### config.mk
export PLATFORM = asap7
export DESIGN_NAME = fp_cvt_seq
export DESIGN_NICKNAME = d
export VERILOG_FILES = /design/src/rtl/fp_pkg.sv /design/src/rtl/fp_cvt_shift_step.sv /design/src/rtl/fp_cvt_seq.sv
export SDC_FILE = /design/constraint.sdc
export NUM_CORES = 1
export LEC_CHECK = 0
export BUFFER_PORTS_ARGS = -buffer_cell BUFx2_ASAP7_75t_R
export CAP_MARGIN = 20
export CORE_MARGIN = 1
export CORE_UTILIZATION = 67
export CORNER = WC
export CTS_BUF_LIST = BUFx4_ASAP7_75t_R
export CTS_CLUSTER_SIZE = 10
export DETAILED_ROUTE_END_ITERATION = 12
export GPL_TIMING_DRIVEN = 0
export PLACE_DENSITY = 0.9
export SYNTH_ARGS = -nofsm -noshare
export SYNTH_HDL_FRONTEND = slang
export SYNTH_HIERARCHICAL = 1
export SYNTH_MINIMUM_KEEP_SIZE = 0
export SYNTH_SLANG_ARGS = --single-unit
### constraint.sdc
# times in ps, capacitances in fF
create_clock -name clk -period 1520 [get_ports clk]
set_clock_uncertainty 15 [all_clocks]
set_input_delay 76 -clock clk [delete_from_list [all_inputs] [get_ports clk]]
set_output_delay 76 -clock clk [all_outputs]
set_load 1 [all_outputs]
### src/rtl/fp_pkg.sv
// Shared types and constants for the int<->float sequential converter.
package fp_pkg;

  typedef enum logic [1:0] {
    IDLE  = 2'd0,
    SHIFT = 2'd1,
    PACK  = 2'd2
  } state_e;

  localparam logic OP_CVT_S_W = 1'b0;  // int -> float
  localparam logic OP_CVT_W_S = 1'b1;  // float -> int

  localparam logic [7:0]  EXP_BIAS    = 8'd127;
  localparam logic [7:0]  EXP_INT_TOP = 8'd158;  // exponent of 2^31
  localparam logic [31:0] INT_MAX     = 32'h7FFF_FFFF;
  localparam logic [31:0] INT_MIN     = 32'h8000_0000;
  localparam logic [31:0] FLT_NEG_2P31 = 32'hCF00_0000;  // exactly -2^31

endpackage

### src/rtl/fp_cvt_shift_step.sv
// One iteration of the normalise (int->float) or denormalise (float->int)
// shift. Purely combinational; the sequencer applies it once per cycle.
module fp_cvt_shift_step
  import fp_pkg::*;
#(
  parameter int STEP = 1
) (
  input  logic        op,
  input  logic [31:0] mag,
  input  logic [7:0]  exp,
  input  logic [4:0]  rem,
  output logic        pending,
  output logic [31:0] mag_nxt,
  output logic [7:0]  exp_nxt,
  output logic [4:0]  rem_nxt
);

  localparam logic [4:0] STEP_REM = 5'(STEP);
  localparam logic [7:0] STEP_EXP = 8'(STEP);

  logic [4:0] amt;

  // Select the shift amount and produce the next working values.
  always_comb begin
    // NOTE: every output gets a default first so no path leaves a value
    // unassigned, which would otherwise infer a latch.
    pending = 1'b0;
    mag_nxt = mag;
    exp_nxt = exp;
    rem_nxt = rem;
    amt     = '0;
    if (op == OP_CVT_S_W) begin
      // Normalise left until the leading one reaches bit 31.
      pending = ~mag[31] && (mag != '0);
      if (pending) begin
        if (mag[31 -: STEP] == '0) begin
          mag_nxt = mag << STEP;
          exp_nxt = exp - STEP_EXP;
        end else begin
          mag_nxt = mag << 1;
          exp_nxt = exp - 8'd1;
        end
      end
    end else begin
      // Denormalise right by min(STEP, remaining).
      pending = (rem != '0);
      if (pending) begin
        amt     = (rem < STEP_REM) ? rem : STEP_REM;
        mag_nxt = mag >> amt;
        rem_nxt = rem - amt;
      end
    end
  end

endmodule

### src/rtl/fp_cvt_seq.sv
// Multi-cycle IEEE-754 single <-> int32 converter with start/done handshake.
// cvt.s.w truncates by default; define FPCVT_ROUND_EN for round-to-nearest-
// even on the int->float pack. cvt.w.s always truncates.
module fp_cvt_seq
  import fp_pkg::*;
#(
  parameter int STEP = 1
) (
  input  logic        clk,
  input  logic        rst,
  input  logic        start,
  input  logic        op,
  input  logic [31:0] operand,
  output logic        busy,
  output logic        done,
  output logic [31:0] result,
  output logic        invalid
);

  state_e      state_q, state_d;
  logic        op_q, op_d;
  logic        sign_q, sign_d;
  logic [31:0] mag_q, mag_d;
  logic [7:0]  exp_q, exp_d;
  logic [4:0]  rem_q, rem_d;
  logic        inv_q, inv_d;
  logic [31:0] result_q, result_d;
  logic        invalid_q, invalid_d;
  logic        done_q, done_d;

  logic        step_pending;
  logic [31:0] step_mag;
  logic [7:0]  step_exp;
  logic [4:0]  step_rem;

  logic [7:0]  in_exp;
  logic [22:0] in_man;

  logic        round_up;
  logic [23:0] mant_sum;
  logic [7:0]  pack_exp;
  logic [31:0] pack_s;

  assign in_exp = operand[30:23];
  assign in_man = operand[22:0];

  fp_cvt_shift_step #(
    .STEP(STEP)
  ) u_step (
    .op      (op_q),
    .mag     (mag_q),
    .exp     (exp_q),
    .rem     (rem_q),
    .pending (step_pending),
    .mag_nxt (step_mag),
    .exp_nxt (step_exp),
    .rem_nxt (step_rem)
  );

  // Assemble the float word from the normalised magnitude.
  always_comb begin
    round_up = 1'b0;
`ifdef FPCVT_ROUND_EN
    // Guard = mag[7], sticky = |mag[6:0], ties go to even mantissa.
    round_up = mag_q[7] & ((|mag_q[6:0]) | mag_q[8]);
`endif
    mant_sum = {1'b0, mag_q[30:8]} + {23'd0, round_up};
    pack_exp = exp_q + {7'd0, mant_sum[23]};
    pack_s   = (mag_q == '0) ? 32'd0 : {sign_q, pack_exp, mant_sum[22:0]};
  end

  // Next-state and datapath control for IDLE -> SHIFT -> PACK.
  always_comb begin
    state_d   = state_q;
    op_d      = op_q;
    sign_d    = sign_q;
    mag_d     = mag_q;
    exp_d     = exp_q;
    rem_d     = rem_q;
    inv_d     = inv_q;
    result_d  = result_q;
    invalid_d = invalid_q;
    done_d    = 1'b0;
    unique case (state_q)
      IDLE: begin
        if (start) begin
          state_d = SHIFT;
          op_d    = op;
          exp_d   = EXP_INT_TOP;
          rem_d   = '0;
          inv_d   = 1'b0;
          if (op == OP_CVT_S_W) begin
            sign_d = operand[31];
            mag_d  = operand[31] ? (32'd0 - operand) : operand;
          end else if (in_exp == 8'hFF && in_man != '0) begin
            sign_d = 1'b0;
            mag_d  = INT_MAX;
            inv_d  = 1'b1;
          end else if (in_exp >= EXP_INT_TOP) begin
            // Saturate; -2^31 is the only in-range value in this band.
            sign_d = operand[31];
            mag_d  = operand[31] ? INT_MIN : INT_MAX;
            inv_d  = (operand != FLT_NEG_2P31);
          end else if (in_exp < EXP_BIAS) begin
            sign_d = 1'b0;
            mag_d  = '0;
          end else begin
            sign_d = operand[31];
            mag_d  = {1'b1, in_man, 8'd0};
            rem_d  = 5'(EXP_INT_TOP - in_exp);
          end
        end
      end
      SHIFT: begin
        if (step_pending) begin
          mag_d = step_mag;
          exp_d = step_exp;
          rem_d = step_rem;
        end else begin
          state_d = PACK;
        end
      end
      PACK: begin
        result_d  = (op_q == OP_CVT_W_S) ? (sign_q ? (32'd0 - mag_q) : mag_q)
                                         : pack_s;
        invalid_d = (op_q == OP_CVT_W_S) ? inv_q : 1'b0;
        done_d    = 1'b1;
        state_d   = IDLE;
      end
      default: state_d = IDLE;
    endcase
  end

  // State and datapath registers.
  // NOTE: sequential state uses non-blocking assignments so all flops
  // update from the same pre-edge values.
  always_ff @(posedge clk or posedge rst) begin
    if (rst) begin
      state_q   <= IDLE;
      op_q      <= OP_CVT_S_W;
      sign_q    <= 1'b0;
      mag_q     <= '0;
      exp_q     <= '0;
      rem_q     <= '0;
      inv_q     <= 1'b0;
      result_q  <= '0;
      invalid_q <= 1'b0;
      done_q    <= 1'b0;
    end else begin
      state_q   <= state_d;
      op_q      <= op_d;
      sign_q    <= sign_d;
      mag_q     <= mag_d;
      exp_q     <= exp_d;
      rem_q     <= rem_d;
      inv_q     <= inv_d;
      result_q  <= result_d;
      invalid_q <= invalid_d;
      done_q    <= done_d;
    end
  end

  assign busy    = (state_q == SHIFT);
  assign done    = done_q;
  assign result  = result_q;
  assign invalid = invalid_q;

endmodule

### asap7_excerpts/config.mk
# From asap7/config.mk (excerpt)
# The design's config.mk overrides what is set with ?=.
export DONT_USE_CELLS          = *x1p*_ASAP7* *xp*_ASAP7*
export DONT_USE_CELLS          += SDF* ICG*
export IO_PLACER_H             ?= M4
export IO_PLACER_V             ?= M5
export MIN_ROUTING_LAYER       ?= M2
export MIN_CLK_ROUTING_LAYER   ?= M4
export MAX_ROUTING_LAYER       ?= M7
### asap7_excerpts/tech.lef
# From asap7/lef/asap7_tech_1x_201209.lef (excerpt)
LAYER M2
  TYPE ROUTING ;
  DIRECTION HORIZONTAL ;
  WIDTH 0.018 ;
  PITCH 0.045 0.036 ;
END M2
LAYER M3
  TYPE ROUTING ;
  DIRECTION VERTICAL ;
  PITCH 0.036 ;
  WIDTH 0.018 ;
END M3
LAYER M4
  TYPE ROUTING ;
  DIRECTION HORIZONTAL ;
  PITCH 0.048 ;
  WIDTH 0.024 ;
END M4
LAYER M5
  TYPE ROUTING ;
  DIRECTION VERTICAL ;
  PITCH 0.048 ;
  WIDTH 0.024 ;
END M5
LAYER M6
  TYPE ROUTING ;
  DIRECTION HORIZONTAL ;
  PITCH 0.064 ;
  WIDTH 0.032 ;
END M6
LAYER M7
  TYPE ROUTING ;
  DIRECTION VERTICAL ;
  PITCH 0.064 ;
  WIDTH 0.032 ;
  TYPE ROUTING ;
  DIRECTION VERTICAL ;
END M7
# From asap7/lef/asap7sc7p5t_28_R_1x_220121a.lef (excerpt)
SITE asap7sc7p5t
  CLASS CORE ;
  SIZE 0.054 BY 0.270 ;
END asap7sc7p5t
### asap7_excerpts/setRC.tcl
# From asap7/setRC.tcl (excerpt)
# kohm/um and fF/um, for estimates until the routed wires are extracted.
set_layer_rc -layer M2 -resistance 4.62311E-02 -capacitance 1.84542E-01
set_layer_rc -layer M3 -resistance 3.63251E-02 -capacitance 1.53955E-01
set_layer_rc -layer M4 -resistance 2.03083E-02 -capacitance 1.89434E-01
set_layer_rc -layer M5 -resistance 1.93005E-02 -capacitance 1.71593E-01
set_layer_rc -layer M6 -resistance 1.18619E-02 -capacitance 1.76146E-01
set_layer_rc -layer M7 -resistance 1.25311E-02 -capacitance 1.47030E-01
set_wire_rc -signal -resistance 3.23151E-02 -capacitance 1.73323E-01
set_wire_rc -clock -resistance 5.13971E-02 -capacitance 1.44549E-01
### asap7_excerpts/cells.lib
/* Excerpt of the cell library that the flow read, with its values unchanged. Cells: for some kinds
   of gate, the type with the most total area after synthesis (run 1). It also covers part of the
   worst setup path after synthesis (run 1). Delay tables are given for some arcs of that path, cut
   to the rows and columns near its slews and loads. Units and nominal conditions, the same in each
   file, are given once. Everything else is left out. */
/* asap7/lib/NLDM/asap7sc7p5t_AO_RVT_SS_nldm_211120.lib.gz */
library (asap7sc7p5t_AO_RVT_SS_nldm_211120) {
  delay_model : table_lookup;
  capacitive_load_unit (1,ff);
  leakage_power_unit : "1pW";
  time_unit : "1ps";
  voltage_unit : "1V";
  input_threshold_pct_fall : 50;
  input_threshold_pct_rise : 50;
  nom_temperature : 100;
  nom_voltage : 0.63;
  output_threshold_pct_fall : 50;
  output_threshold_pct_rise : 50;
  slew_lower_threshold_pct_fall : 10;
  slew_lower_threshold_pct_rise : 10;
  slew_upper_threshold_pct_fall : 90;
  slew_upper_threshold_pct_rise : 90;
  operating_conditions (PVT_0P63V_100C) {
    process : 1;
    temperature : 100;
    voltage : 0.63;
  }
  cell (AO21x1_ASAP7_75t_R) {
    area : 0.08748;
    leakage_power () {
      value : 1595.57;
    }
    pin (Y) {
      direction : output;
      function : "(A1 * A2) + (B)";
      max_capacitance : 46.08;
    }
    pin (A1) {
      direction : input;
      capacitance : 0.514506;
    }
    pin (A2) {
      direction : input;
      capacitance : 0.528252;
    }
    pin (B) {
      direction : input;
      capacitance : 0.529141;
    }
  }
}
/* asap7/lib/NLDM/asap7sc7p5t_INVBUF_RVT_SS_nldm_220122.lib.gz */
library (asap7sc7p5t_INVBUF_RVT_SS_nldm_211120) {
  lu_table_template (delay_template_7x7_x1) {
    variable_1 : input_net_transition;
    variable_2 : total_output_net_capacitance;
  }
  cell (BUFx2_ASAP7_75t_R) {
    area : 0.0729;
    leakage_power () {
      value : 1885.9;
    }
    pin (Y) {
      direction : output;
      function : "A";
      max_capacitance : 92.16;
    }
    pin (A) {
      direction : input;
      capacitance : 0.5065;
    }
  }
  cell (BUFx3_ASAP7_75t_R) {
    area : 0.08748;
    pin (Y) {
      direction : output;
      function : "A";
      max_capacitance : 92.16;
      timing () {
        related_pin : "A";
        timing_sense : positive_unate;
        timing_type : combinational;
        cell_rise (delay_template_7x7_x1) {
          index_1 ("10, 20");
          index_2 ("2.88, 5.76, 11.52");
          values ( \
            "27.1437, 33.8478, 46.5008", \
            "30.8771, 37.5719, 50.2205" \
          );
        }
      }
    }
    pin (A) {
      direction : input;
      capacitance : 0.587707;
    }
  }
}
/* asap7/lib/NLDM/asap7sc7p5t_OA_RVT_SS_nldm_211120.lib.gz */
library (asap7sc7p5t_OA_RVT_SS_nldm_211120) {
  cell (OA21x2_ASAP7_75t_R) {
    area : 0.10206;
    leakage_power () {
      value : 2495.68;
    }
    pin (Y) {
      direction : output;
      function : "(A1 * B) + (A2 * B)";
      max_capacitance : 92.16;
    }
    pin (A1) {
      direction : input;
      capacitance : 0.513005;
    }
    pin (A2) {
      direction : input;
      capacitance : 0.542924;
    }
    pin (B) {
      direction : input;
      capacitance : 0.531608;
    }
  }
}
/* asap7/lib/NLDM/asap7sc7p5t_SEQ_RVT_SS_nldm_220123.lib */
library (asap7sc7p5t_SEQ_RVT_SS_nldm_220123) {
  lu_table_template (delay_template_7x7) {
    variable_1 : input_net_transition;
    variable_2 : total_output_net_capacitance;
  }
  cell (DFFASRHQNx1_ASAP7_75t_R) {
    area : 0.37908;
    leakage_power () {
      value : 4004.39;
    }
    pin (QN) {
      direction : output;
      function : "IQN";
      max_capacitance : 46.08;
      timing () {
        related_pin : "CLK";
        timing_sense : non_unate;
        timing_type : rising_edge;
        cell_rise (delay_template_7x7) {
          index_1 ("5, 10");
          index_2 ("1.44, 2.88, 5.76");
          values ( \
            "83.5419, 97.0244, 119.339", \
            "85.3986, 98.8772, 121.191" \
          );
        }
      }
    }
    pin (CLK) {
      direction : input;
      capacitance : 0.433982;
    }
    pin (D) {
      direction : input;
      capacitance : 0.527811;
    }
    pin (RESETN) {
      direction : input;
      capacitance : 0.704025;
    }
    pin (SETN) {
      direction : input;
      capacitance : 1.02641;
    }
    ff (IQN,IQNN) {
      clear : "!SETN";
      clocked_on : "CLK";
      next_state : "!D";
      preset : "!RESETN";
    }
  }
}
/* asap7/lib/NLDM/asap7sc7p5t_SIMPLE_RVT_SS_nldm_211120.lib.gz */
library (asap7sc7p5t_SIMPLE_RVT_SS_nldm_211120) {
  lu_table_template (delay_template_7x7_x1) {
    variable_1 : input_net_transition;
    variable_2 : total_output_net_capacitance;
  }
  cell (NAND2x2_ASAP7_75t_R) {
    area : 0.1458;
    pin (Y) {
      direction : output;
      function : "(!A) + (!B)";
      max_capacitance : 92.16;
      timing () {
        related_pin : "A";
        timing_sense : negative_unate;
        timing_type : combinational;
        cell_rise (delay_template_7x7_x1) {
          index_1 ("40, 80");
          index_2 ("1.44, 2.88, 5.76");
          values ( \
            "26.9107, 32.4294, 42.0363", \
            "36.1558, 43.7543, 56.1302" \
          );
        }
      }
    }
    pin (A) {
      direction : input;
      capacitance : 1.79122;
    }
    pin (B) {
      direction : input;
      capacitance : 1.91095;
    }
  }
  cell (OR5x1_ASAP7_75t_R) {
    area : 0.11664;
    pin (Y) {
      direction : output;
      function : "(A) + (B) + (C) + (D) + (E)";
      max_capacitance : 46.08;
      timing () {
        related_pin : "E";
        timing_sense : positive_unate;
        timing_type : combinational;
        cell_fall (delay_template_7x7_x1) {
          index_1 ("10, 20");
          index_2 ("0.72, 1.44, 2.88");
          values ( \
            "71.802, 78.8959, 90.0949", \
            "73.7134, 80.7947, 91.9709" \
          );
        }
      }
    }
    pin (A) {
      direction : input;
      capacitance : 0.483058;
    }
    pin (B) {
      direction : input;
      capacitance : 0.434739;
    }
    pin (C) {
      direction : input;
      capacitance : 0.433194;
    }
    pin (D) {
      direction : input;
      capacitance : 0.434474;
    }
    pin (E) {
      direction : input;
      capacitance : 0.47167;
    }
  }
  cell (XNOR2x2_ASAP7_75t_R) {
    area : 0.16038;
    leakage_power () {
      value : 3279.96;
    }
    pin (Y) {
      direction : output;
      function : "(A * B) + (!A * !B)";
      max_capacitance : 92.16;
    }
    pin (A) {
      direction : input;
      capacitance : 0.902191;
    }
    pin (B) {
      direction : input;
      capacitance : 0.858791;
    }
  }
}
The excerpt's cells in the synthesized netlist (run 1)
Cells by type: DFFASRHQNx1 (count 84, area of all instances 31.843 µm²); AO21x1 (count 117, area of all instances 10.235 µm²); XNOR2x2 (count 40, area of all instances 6.415 µm²); OA21x2 (count 56, area of all instances 5.715 µm²); BUFx2 (count 67, area of all instances 4.884 µm²); OR5x1 (count 15, area of all instances 1.750 µm²); BUFx3 (count 11, area of all instances 0.962 µm²); NAND2x2 (count 1, area of all instances 0.146 µm²); other types (28) (count 511, area of all instances 49.091 µm²); total (count 902, area of all instances 111.041 µm²).

Worst setup path after synthesis (run 1), arc by arc
No wires, ideal clock.

Path kind: register -> register. Clock arrival at the launching flip-flop: 0.0 ps.

Arc by arc: DFFASRHQNx1 (timing arc CLK to QN, edge in and out rise to rise, input slew 0.0 ps, fanout 7, load 4.45 fF, arc delay 107.3 ps); INVx1 (timing arc A to Y, edge in and out rise to fall, input slew 83.2 ps, fanout 5, load 2.36 fF, arc delay 40.3 ps); OR4x1 (timing arc C to Y, edge in and out fall to fall, input slew 43.1 ps, fanout 1, load 0.47 fF, arc delay 60.5 ps); OR5x1 (timing arc E to Y, edge in and out fall to fall, input slew 19.9 ps, fanout 1, load 0.52 fF, arc delay 71.8 ps); OR4x1 (timing arc D to Y, edge in and out fall to fall, input slew 24.0 ps, fanout 5, load 3.78 fF, arc delay 82.0 ps); NAND2x2 (timing arc A to Y, edge in and out fall to rise, input slew 52.6 ps, fanout 8, load 4.93 fF, arc delay 43.5 ps); AND2x4 (timing arc A to Y, edge in and out rise to rise, input slew 52.9 ps, fanout 3, load 2.29 fF, arc delay 37.4 ps); BUFx3 (timing arc A to Y, edge in and out rise to rise, input slew 17.0 ps, fanout 10, load 5.33 fF, arc delay 35.5 ps); INVx1 (timing arc A to Y, edge in and out rise to fall, input slew 31.4 ps, fanout 2, load 1.97 fF, arc delay 23.7 ps); AOI21x1 (timing arc A1 to Y, edge in and out fall to rise, input slew 26.6 ps, fanout 7, load 3.67 fF, arc delay 38.9 ps); INVx1 (timing arc A to Y, edge in and out rise to fall, input slew 64.1 ps, fanout 2, load 1.01 fF, arc delay 24.6 ps); BUFx2 (timing arc A to Y, edge in and out fall to fall, input slew 25.7 ps, fanout 10, load 4.97 fF, arc delay 45.4 ps); BUFx2 (timing arc A to Y, edge in and out fall to fall, input slew 31.8 ps, fanout 10, load 5.98 fF, arc delay 50.2 ps); BUFx3 (timing arc A to Y, edge in and out fall to fall, input slew 36.7 ps, fanout 10, load 10.63 fF, arc delay 53.4 ps); OAI22x1 (timing arc A2 to Y, edge in and out fall to rise, input slew 42.1 ps, fanout 1, load 0.53 fF, arc delay 23.8 ps).

Arrival: 738.2 ps. Required time: 1464.5 ps. Setup slack: 726.3 ps.

==> impl_metrics.ini, run 1 <==
[drt]
drtAntennaViolNets = 0
detailedRoute.firstPassIterationCount = 4
via_count = 9394
drt_iter0_markers = 243
route.detailed.wl_per_inst_um = 2.253
postRouteWirelength_mm = 2.616
drt-vias-per-instance = 8.091
drc_errors = 0

[global_routing]
m4_capacity_usage_during_global_routing_pct = 2.838
busiest_layer = M2
use_m2_pct = 32.00
grt.total_usage_pct = 14.16
grt.overflow.total = 0
pin_count_of_the_biggest_net_entering_global_routing = 42
globalRoutem3Util_pct = 30.97
first_pass_grt_wire_length_mm = 4.128
grt_pass1_vias = 8387

[hold_path]
hold_path_class = input pin to async pin

[floorplan]
die-height_um = 14.87
die_area_um2 = 221.2
floorplan.die.width_um = 14.87
floorplan.io_pins = 71
placement_rows = 47
initial_utilization_pct = 68.37
coreArea_um2 = 162.4

[power_and_ir_drop]
vdd_drop_max_mv = 1.253
power_density_nw_per_um2 = 3668
finalPower_mw = 0.4559
combPwrFrac_pct = 70.2
switching_share_of_total_power_pct = 43.10
switching_power_mw = 0.1965
share_of_power_burned_in_the_clock_network_pct = 6.3
power.internal_mw = 0.2582
sequential_share_of_power_pct = 23.5
power.leakage_nw = 1185

[finish]
layout-drive-gt1-share_pct = 32.52
nets = 1098
layoutNonFillerInstCount = 1161
num_antenna_cells = 0
layout-area-overhead-vs-synth_pct = 11.91
fin_util_pct = 76.51

[yosys]
avgSynthCellArea_um2 = 0.1231
synth_cell_types = 36
synth_warnings = 33
netlist_top_cells_count = AO21x1_ASAP7_75t_R (117), INVx1_ASAP7_75t_R (110), DFFASRHQNx1_ASAP7_75t_R (84)
synth.ff_latch_count = 84
postSynth.asyncResetShare_pct = 100.0
synth_top_area_cells = DFFASRHQNx1_ASAP7_75t_R (29%), AO21x1_ASAP7_75t_R (9.2%), XNOR2x2_ASAP7_75t_R (5.8%)
dominantRegCellSynth = DFFASRHQNx1_ASAP7_75t_R
area_share_of_the_largest_cell_type_after_synthesis_pct = 28.68
most_common_cell_in_the_synthesized_netlist = AO21x1_ASAP7_75t_R
yosysSeqAreaShare_pct = 28.68
post_synth_instance_area_um2 = 111.0
netlist.top_cell.by_area = DFFASRHQNx1_ASAP7_75t_R
synth_cells = 902

[job]
max_capacitance_violation_count = 0

[clocking]
clock_tree.buffer_depth = 2
clock_insertion_delay_at_the_later_pin_of_the_skew_report_ps = 95
post_cts_resize_count = 0
clkSlewWorstSetupHoldPaths_ps = 39
tritoncts.num_buffers = 9
clock_sinks = 84
cts_tree = done
htreeDepth = 3
clock_tree.root_cell = BUFx4_ASAP7_75t_R
post-cts-setup-buffers = 0

[timing]
timing.max_slew.rel_slack_pct = 60.06
period_share_pct = 59.96
setup_tns_ps = 0
whs_ps = 27.17
max_slew.worst_pin.slew_ps = 127.8
maxClockFrequency_mhz = 1097
rsz_0062_raised_after_global_routing = false
timing.final.max_slew_violations = 0
setup_violations = 0
min_period_ps = 911.4
timing.final.hold_violations = 0

[place]
place_congestion = 0.6192
dpl.hpwl_mm = 2.066
port-buffer-count = 62
numPlacedInstances = 1143

[setup_path]
worst-setup-path-type = flip-flop to flip-flop
start_kind = flip-flop
worst_setup_path_end_kind = flip-flop
worst-path-max-fanout = 10
worst_ep_required_time_ps = 1566
cp_data_arrival_time_ps = 957

[status]
outcome = finished clean
-- placed cells by master (no fill, tap or decap), types with 28 or more instances in the layout --
| cell type | count |
|---|---|
| OA21x2_ASAP7_75t_R | 56 |
| OR3x1_ASAP7_75t_R | 48 |
| INVx1_ASAP7_75t_R | 109 |
| NAND2x1_ASAP7_75t_R | 31 |
| BUFx2_ASAP7_75t_R | 131 |
| AND3x1_ASAP7_75t_R | 36 |
| DFFASRHQNx1_ASAP7_75t_R | 84 |
| TIEHIx1_ASAP7_75t_R | 84 |
| AO21x1_ASAP7_75t_R | 117 |
| XNOR2x2_ASAP7_75t_R | 40 |
| OR4x1_ASAP7_75t_R | 28 |
| AO32x1_ASAP7_75t_R | 33 |
-- worst max-delay path, cell delays in order, from the launching register on --
cell                     delay (ps)
DFFASRHQNx1_ASAP7_75t_R          87
BUFx2_ASAP7_75t_R                54
INVx1_ASAP7_75t_R                43
OR4x1_ASAP7_75t_R                63
OR5x1_ASAP7_75t_R                73
OR4x1_ASAP7_75t_R                86
NAND2x2_ASAP7_75t_R              53
AND2x4_ASAP7_75t_R               41
BUFx3_ASAP7_75t_R                39
INVx1_ASAP7_75t_R                30
AOI21x1_ASAP7_75t_R              50
INVx1_ASAP7_75t_R                29
BUFx2_ASAP7_75t_R                52
BUFx2_ASAP7_75t_R                59
BUFx3_ASAP7_75t_R                62
OAI22x1_ASAP7_75t_R              30
-- path summary, 6_finish.rpt --
check                                      start                     end  slack, ps  depth (start not counted)
setup reg to reg            mag_q[5]$_DFFE_PP0P_   mag_q[24]$_DFFE_PP0P_        609                         15
setup / recovery            mag_q[5]$_DFFE_PP0P_   mag_q[24]$_DFFE_PP0P_        609                         15
hold / removal                               rst  result[25]$_DFFE_PP0P_         27                          4
hold reg to reg            result[3]$_DFFE_PP0P_   result[3]$_DFFE_PP0P_         69                          1
min in group clk                      operand[7]   mag_q[15]$_DFFE_PP0P_         36                          3
max in group asynchronous                    rst    mag_q[3]$_DFFE_PP0P_       1367                          5
-- power by group through the flow --
stage               Clock (mW)  Combinational [mW]  Sequential, mW
finish                  0.0286               0.320           0.107
global route            0.0302               0.331           0.109
CTS                     0.0284               0.316           0.107
detailed placement           0               0.315           0.108
global placement             0               0.311           0.108
floorplan                    0               0.267           0.105
-- flip-flops by register name, summed over array words and instances, names as in the netlist --
register	flops
invalid	1
rem_q	5
exp_q	8
done	1
op_q	1
sign_q	1
state_q	2
result	32
inv_q	1
mag_q	32
-- per-layer routing --
layer	wire length [um]	vias up
M7	0	-
M6	0	0
M5	51	0
M4	386	56
M3	1362	896
M2	815	4968
M1	-	3474
-- what timing repair did --
action                                 CTS  global route
hold buffers                             2             0
setup endpoints to repair                0             0
endpoints found under the hold margin   12             0
-- stage by stage --
stage | instance area [um2] | setup WS (ps)
after floorplan | 114.7 | 726.3
after CTS | 124.3 | 626.7
after global routing | 124.3 | 596.6
after global placement | 121.9 | 638.7
final | 124.3 | 608.6
after detailed placement | 122.6 | 630.9
-- final cells by class --
type	count	area [um2]
inverter	110	4.855
fill	892	38.14
timing repair buffer	66	5.307
clock buffer	10	1.021
clock inverter	6	0.4811
sequential	84	31.84
buffer	83	6.576
tie	84	3.674
multi-input combinational	624	67.77
tap	94	2.741
-- cells by family (layout without fill, tap and decap cells) --
group / Yosys count / count (layout) / share of synthesized area, %
xor gates and xnor gates: 51 / 51 / 7.366
buffers and inverters: 193 / 275 / 10.25
DFF: 84 / 84 / 28.68
and+or+nand+nor: 244 / 244 / 20.58
AOI/OAI and AO/OA: 329 / 329 / 33.09
other: 1 / 84 / 0.03939
(Power assumes the default switching activity.)
==> run 2: changes to the inputs <==
--- a/config.mk
+++ b/config.mk
@@ -5,16 +5,17 @@
 export SDC_FILE = /design/constraint.sdc
 export NUM_CORES = 1
 export LEC_CHECK = 0
+export ABC_AREA = 1
 export BUFFER_PORTS_ARGS = -buffer_cell BUFx2_ASAP7_75t_R
 export CAP_MARGIN = 20
 export CORE_MARGIN = 1
-export CORE_UTILIZATION = 67
+export CORE_UTILIZATION = 57
 export CORNER = WC
 export CTS_BUF_LIST = BUFx4_ASAP7_75t_R
 export CTS_CLUSTER_SIZE = 10
 export DETAILED_ROUTE_END_ITERATION = 12
 export GPL_TIMING_DRIVEN = 0
-export PLACE_DENSITY = 0.9
+export PLACE_DENSITY = 0.81
 export SYNTH_ARGS = -nofsm -noshare
 export SYNTH_HDL_FRONTEND = slang
 export SYNTH_HIERARCHICAL = 1
==> constraint.sdc (replaced) <==
# times in ps, capacitances in fF
create_clock -name clk -period 765 [get_ports clk]
set_clock_uncertainty 15 [all_clocks]
set_input_delay 38.25 -clock clk [delete_from_list [all_inputs] [get_ports clk]]
set_output_delay 38.25 -clock clk [all_outputs]
set_load 1 [all_outputs]
==> impl_metrics.ini, run 2 <==
[clocking]
clock_sinks = 84
clock_tree.buffer_depth = 2
tritoncts.num_buffers = 9
cts_tree = done
htreeDepth = 3
clkSlewWorstSetupHoldPaths_ps = 39
clock_insertion_delay_at_the_later_pin_of_the_skew_report_ps = 96
clock_tree.root_cell = BUFx4_ASAP7_75t_R

[drt]
drc_errors = 0
route.detailed.wl_per_inst_um = 2.017
drt-vias-per-instance = 7.128
postRouteWirelength_mm = 3.156
via_count = 11160
drt_iter0_markers = 201
detailedRoute.firstPassIterationCount = 4
drtAntennaViolNets = 0

[yosys]
most_common_cell_in_the_synthesized_netlist = OAI21x1_ASAP7_75t_R
dominantRegCellSynth = DFFASRHQNx1_ASAP7_75t_R
synth_top_area_cells = DFFASRHQNx1_ASAP7_75t_R (22%), OAI21x1_ASAP7_75t_R (16%), NOR2x1_ASAP7_75t_R (9.0%)
area_share_of_the_largest_cell_type_after_synthesis_pct = 22.36
avgSynthCellArea_um2 = 0.1125
synth_warnings = 33
post_synth_instance_area_um2 = 142.4
netlist.top_cell.by_area = DFFASRHQNx1_ASAP7_75t_R
netlist_top_cells_count = OAI21x1_ASAP7_75t_R (190), INVx1_ASAP7_75t_R (184), NOR2x1_ASAP7_75t_R (146)
postSynth.asyncResetShare_pct = 100.0
yosysSeqAreaShare_pct = 22.36
synth_cells = 1266
synth.ff_latch_count = 84
synth_cell_types = 34

[power_and_ir_drop]
share_of_power_burned_in_the_clock_network_pct = 5.1
power.leakage_nw = 1511
power_density_nw_per_um2 = 6953
switching_power_mw = 0.5669
switching_share_of_total_power_pct = 51.68
vdd_drop_max_mv = 3.380
combPwrFrac_pct = 75.5
sequential_share_of_power_pct = 19.4
power.internal_mw = 0.5286

[floorplan]
initial_utilization_pct = 57.67
floorplan.die.width_um = 17.81
die_area_um2 = 317.0
die-height_um = 17.81
placement_rows = 58
floorplan.io_pins = 71
coreArea_um2 = 246.9

[timing]
max_slew.worst_pin.slew_ps = 169.4
timing.final.max_slew_violations = 0
period_share_pct = 97.28
timing.final.hold_violations = 0
final_critical_path_setup_slack_ps = 20.79
min_period_ps = 744.2
timing.max_slew.rel_slack_pct = 47.06
setup_violations = 0
maxClockFrequency_mhz = 1344
rsz_0062_raised_after_global_routing = false

[place]
numPlacedInstances = 1530
place_congestion = 0.6475
place_ws_ps = -6.219
port-buffer-count = 63
dpl.hpwl_mm = 2.644

[global_routing]
grt.total_usage_pct = 12.13
grt.overflow.total = 0
use_m2_pct = 28.50
globalRoutem3Util_pct = 26.30
pin_count_of_the_biggest_net_entering_global_routing = 37
first_pass_grt_wire_length_mm = 5.038
m4_capacity_usage_during_global_routing_pct = 1.698
busiest_layer = M2
grt_pass1_vias = 10050

[setup_path]
worst_setup_path_end_kind = flip-flop
worst_ep_required_time_ps = 811
cp_data_arrival_time_ps = 790
start_kind = flip-flop
worst-path-max-fanout = 10
worst-setup-path-type = flip-flop to flip-flop

[finish]
num_antenna_cells = 0
layout-area-overhead-vs-synth_pct = 10.79
layoutNonFillerInstCount = 1565
layout-drive-gt1-share_pct = 26.57
final_cell_mix = OAI21x1_ASAP7_75t_R (190), INVx1_ASAP7_75t_R (166), NOR2x1_ASAP7_75t_R (146)
nets = 1480
most_common_cell_after_layout_fill_and_taps_aside = OAI21x1_ASAP7_75t_R
n_fill_cell = 1396

[status]
outcome = finished clean

[job]
max_capacitance_violation_count = 0

[hold_path]
hold_path_class = input pin to flip-flop
==> run 2: changes by cell type in the layout (fill, tap and decap cells not counted), moves of 40 or more <==
cell | before | now
INVx1_ASAP7_75t_R | 109 | 166
OR3x1_ASAP7_75t_R | 48 | 8
NAND2x1_ASAP7_75t_R | 31 | 133
NOR2x1_ASAP7_75t_R | 24 | 146
OAI21x1_ASAP7_75t_R | 21 | 190
AOI21x1_ASAP7_75t_R | 15 | 68
AND2x2_ASAP7_75t_R | 26 | 66
==> run 2: area by class of cell <==
| type | count | area [um2] | area share (%) |
|---|---|---|---|
| Tie cell | 84 | 3.674 | 2.329 |
| Inverter | 188 | 8.631 | 5.471 |
| Multi-Input combinational cell | 920 | 96.30 | 61.04 |
| Timing Repair Buffer | 84 | 6.619 | 4.196 |
| Buffer | 73 | 5.905 | 3.743 |
| Sequential cell | 84 | 31.84 | 20.18 |
| Tap cell | 116 | 3.383 | 2.144 |
| Clock inverter | 6 | 0.3937 | 0.2495 |
| Clock buffer | 10 | 1.021 | 0.6469 |
==> run 2: power by group through the flow <==
stage               clock [mW]  sequential [mW]  combinational, mW
finish                  0.0555            0.213              0.828
global route            0.0584            0.216              0.864
global placement             0            0.218              0.802
detailed placement           0            0.219              0.811
floorplan                    0            0.211              0.698
CTS                     0.0552            0.213              0.817
==> run 2: worst paths after layout <==
check	startpoint	end	slack (ps)	cells after the start
min in group asynchronous	rst	result[28]$_DFFE_PP0P_	16	5
max in group asynchronous	rst	mag_q[26]$_DFFE_PP0P_	643	5
hold reg to reg	result[12]$_DFFE_PP0P_	result[12]$_DFFE_PP0P_	66	1
hold / removal	operand[18]	mag_q[18]$_DFFE_PP0P_	2	5
setup / recovery	mag_q[30]$_DFFE_PP0P_	mag_q[22]$_DFFE_PP0P_	21	15
setup reg to reg	mag_q[30]$_DFFE_PP0P_	mag_q[22]$_DFFE_PP0P_	21	15
==> run 2: kinds of logic (layout without fill, tap and decap cells) <==
family                 after synthesis  in the layout  synth area share (%)
AO/OA/AOI/OAI                      453            453                 35.36
AND/OR/NAND/NOR                    447            447                 30.01
buffers and inverters              261            361                 9.983
flip-flops                          84             84                 22.36
XOR/XNOR                            20             20                 2.252
other                                1             84               0.03072
==> run 2: metal layers <==
| layer | vias up | routed length (um) | share of wire, % |
|---|---|---|---|
| M4 | 44 | 299 | 9.5 |
| M2 | 6056 | 1150 | 36 |
| M1 | 4368 | - | - |
| M6 | 0 | 0 | 0 |
| M7 | - | 0 | 0 |
| M5 | 0 | 47 | 1.5 |
| M3 | 688 | 1659 | 53 |
==> run 2: per-stage QoR <==
step / util [%] / cell area [um2] / hold slack, ps / TNS [ps] / total power [mW]
after floorplan: - / 146.0 / 34.16 / 0 / 0.9093
after global placement: 62.37 / 154.0 / 66.75 / 0 / 1.020
after detailed placement: 62.65 / 154.7 / 52.24 / -25.70 / 1.029
after CTS: 63.68 / 157.2 / 0.1740 / 0 / 1.086
after global routing: 63.89 / 157.8 / 0.1446 / 0 / 1.139
final: 63.89 / 157.8 / 2.281 / 0 / 1.097
==> run 2: what timing repair did <==
item | in CTS | in global routing
resized for setup | 2 | 17
endpoints found under the hold margin | 30 | 1
hold buffers | 13 | 1
setup buffers | 2 | 3
pin swaps | 0 | 1
setup endpoints to repair | 22 | 34
==> run 2: worst max-delay path: stages (launching register included) <==
cell and delay, ps:
DFFASRHQNx1_ASAP7_75t_R 129, INVx2_ASAP7_75t_R 58, NOR2x1_ASAP7_75t_R 42, NAND2x1_ASAP7_75t_R 27
NOR2x1_ASAP7_75t_R 23, AND2x2_ASAP7_75t_R 37, AOI21x1_ASAP7_75t_R 47, NAND2x2_ASAP7_75t_R 53
NAND2x2_ASAP7_75t_R 38, NAND2x1_ASAP7_75t_R 17, AND2x2_ASAP7_75t_R 42, INVx2_ASAP7_75t_R 30
BUFx2_ASAP7_75t_R 62, OA21x2_ASAP7_75t_R 45, OAI21x1_ASAP7_75t_R 22, OAI21x1_ASAP7_75t_R 16
==> run 3: changes to the inputs <==
--- a/config.mk
+++ b/config.mk
@@ -9,13 +9,13 @@
 export BUFFER_PORTS_ARGS = -buffer_cell BUFx2_ASAP7_75t_R
 export CAP_MARGIN = 20
 export CORE_MARGIN = 1
-export CORE_UTILIZATION = 57
+export CORE_UTILIZATION = 63
 export CORNER = WC
 export CTS_BUF_LIST = BUFx4_ASAP7_75t_R
 export CTS_CLUSTER_SIZE = 10
 export DETAILED_ROUTE_END_ITERATION = 12
 export GPL_TIMING_DRIVEN = 0
-export PLACE_DENSITY = 0.81
+export PLACE_DENSITY = 0.84
 export SYNTH_ARGS = -nofsm -noshare
 export SYNTH_HDL_FRONTEND = slang
 export SYNTH_HIERARCHICAL = 1
==> constraint.sdc (replaced) <==
# times in ps, capacitances in fF
create_clock -name clk -period 700 [get_ports clk]
set_clock_uncertainty 15 [all_clocks]
set_input_delay 35 -clock clk [delete_from_list [all_inputs] [get_ports clk]]
set_output_delay 35 -clock clk [all_outputs]
set_load 1 [all_outputs]
==> impl_metrics.ini, run 3 (synthesized netlist as in run 2, its figures left out) <==
[place]
port-buffer-count = 63
place_ws_ps = -70.36
dpl.hpwl_mm = 2.671
numPlacedInstances = 1524
place_congestion = 0.6321

[global_routing]
first_pass_grt_wire_length_mm = 5.046
busiest_layer = M3
grt_pass1_vias = 10230
m4_capacity_usage_during_global_routing_pct = 2.246
globalRoutem3Util_pct = 31.13
grt.total_usage_pct = 13.68
pin_count_of_the_biggest_net_entering_global_routing = 41
use_m2_pct = 30.30
grt.overflow.total = 0

[timing]
timing.max_slew.rel_slack_pct = 46.34
max_slew.worst_pin.slew_ps = 171.7
timing.final.hold_violations = 0
setup_tns_ps = 0
timing.final.max_slew_violations = 0
setup_violations = 0
min_period_ps = 681.9
whs_ps = 1.354
final_critical_path_setup_slack_ps = 18.09
maxClockFrequency_mhz = 1466
period_share_pct = 97.42

[drt]
postRouteWirelength_mm = 3.190
drt-vias-per-instance = 7.059
drc_errors = 0
via_count = 11050
detailedRoute.firstPassIterationCount = 5
drt_iter0_markers = 217
drtAntennaViolNets = 0
route.detailed.wl_per_inst_um = 2.038

[setup_path]
worstPathCellList = BUFx2 -> INVx1 -> NOR2x1 -> NAND2x1 -> NOR2x1 -> AND2x2 -> AOI21x1 -> NAND2x2 -> NAND2x2 -> NAND2x1 -> AND2x2 -> INVx2 -> BUFx3 -> OA21x2 -> OAI21x1 -> OAI21x1
start_kind = flip-flop
critPathTopFamily = simple AND/OR/NAND/NOR gates
worst-path-max-fanout = 10
cp_data_arrival_time_ps = 726
slowest_delay_ps = 92
worst-setup-path-type = flip-flop to flip-flop
worst_setup_path_end_kind = flip-flop
critical_path.n_buffers_inverters = 4
worst_ep_required_time_ps = 744
crit_slowest_cell = DFFASRHQNx1_ASAP7_75t_R

[floorplan]
floorplan.die.width_um = 17.03
placement_rows = 55
die-height_um = 17.03
floorplan.io_pins = 71
initial_utilization_pct = 64.11
die_area_um2 = 290.2
coreArea_um2 = 222.1

[finish]
most_common_cell_after_layout_fill_and_taps_aside = OAI21x1_ASAP7_75t_R
layout.area.seq_um2 = 31.84
layout-drive-gt1-share_pct = 27.22
n_fill_cell = 1273
num_antenna_cells = 0
fin_util_pct = 71.24
layoutNonFillerInstCount = 1565
final_cell_mix = OAI21x1_ASAP7_75t_R (190), INVx1_ASAP7_75t_R (161), NOR2x1_ASAP7_75t_R (146)
nets = 1486
multi_input_area_um2 = 96.30
layout-area-overhead-vs-synth_pct = 11.12

[clocking]
tritoncts.num_buffers = 9
clkSlewWorstSetupHoldPaths_ps = 42
clock_tree.buffer_depth = 2
clock_sinks = 84
cts_tree = done
htreeDepth = 3
clock_tree.root_cell = BUFx4_ASAP7_75t_R
clock_insertion_delay_at_the_later_pin_of_the_skew_report_ps = 97

[power_and_ir_drop]
vdd_drop_max_mv = 3.069
power_density_nw_per_um2 = 7631
power.leakage_nw = 1523

[job]
max_capacitance_violation_count = 0

[hold_path]
hold_path_class = input pin to flip-flop

[status]
outcome = finished clean
[run 3: changes by cell type in the layout (fill, tap and decap cells not counted)]
cell	change
INVx3_ASAP7_75t_R	-3
INVx1_ASAP7_75t_R	-5
BUFx3_ASAP7_75t_R	+5
BUFx2_ASAP7_75t_R	+1
INVx2_ASAP7_75t_R	+5
INVx4_ASAP7_75t_R	+2
BUFx4_ASAP7_75t_R	+1
[run 3: area by class of cell]
type,count,share of cell area (%)
Multi-Input combinational cell,920,60.86
Clock buffer,11,0.7095
Clock inverter,5,0.2211
Buffer,73,3.778
Sequential cell,84,20.12
Tap cell,110,2.027
Tie cell,84,2.322
Inverter,188,5.501
Timing Repair Buffer,90,4.460
[run 3: through the flow]
stage / cell area [um2] / power [mW]
after floorplan: 146.0 / 0.9937
after global placement: 153.8 / 1.113
after detailed placement: 154.5 / 1.126
after CTS: 157.7 / 1.195
after global routing: 158.2 / 1.253
final: 158.2 / 1.207
[run 3: worst reg2reg max path: cells and delay by family (launching register included)]
kind | cells | stage delay [ps]
flops | 1 | 92
simple gates | 8 | 233
compound gates | 4 | 120
buf+inv | 4 | 186
[run 3: repair_timing]
action | 4_1_cts | 5_1_grt
hold endpoints to repair | 96 | 1
setup buffers | 5 | 3
pin swaps | 1 | 1
setup endpoints to repair | 46 | 41
resized for setup | 14 | 15
hold buffers | 16 | 1
[run 3: where the power goes]
| group | switching (mW) | internal, mW |
|---|---|---|
| logic | 0.543 | 0.368 |
| clock network | 0.0387 | 0.0241 |
| registers | 0.0412 | 0.191 |
| total | 0.623 | 0.583 |
[run 3: layer usage]
layer,up-vias,wire length [um]
M5,0,56
M6,0,0
M2,5938,1086
M7,-,0
M3,671,1716
M1,4380,-
M4,58,330
[run 3: final timing paths]
path | from | endpoint | slack [ps] | depth (start not counted)
max | mag_q[19]$_DFFE_PP0P_ | mag_q[11]$_DFFE_PP0P_ | 18 | 16
min | operand[23] | rem_q[1]$_DFFE_PP0P_ | 1 | 4
max reg2reg | mag_q[19]$_DFFE_PP0P_ | mag_q[11]$_DFFE_PP0P_ | 18 | 16
min reg2reg | result[20]$_DFFE_PP0P_ | result[20]$_DFFE_PP0P_ | 66 | 1
max in group asynchronous | rst | exp_q[0]$_DFFE_PP0P_ | 597 | 5
min in group asynchronous | rst | result[26]$_DFFE_PP0P_ | 8 | 5
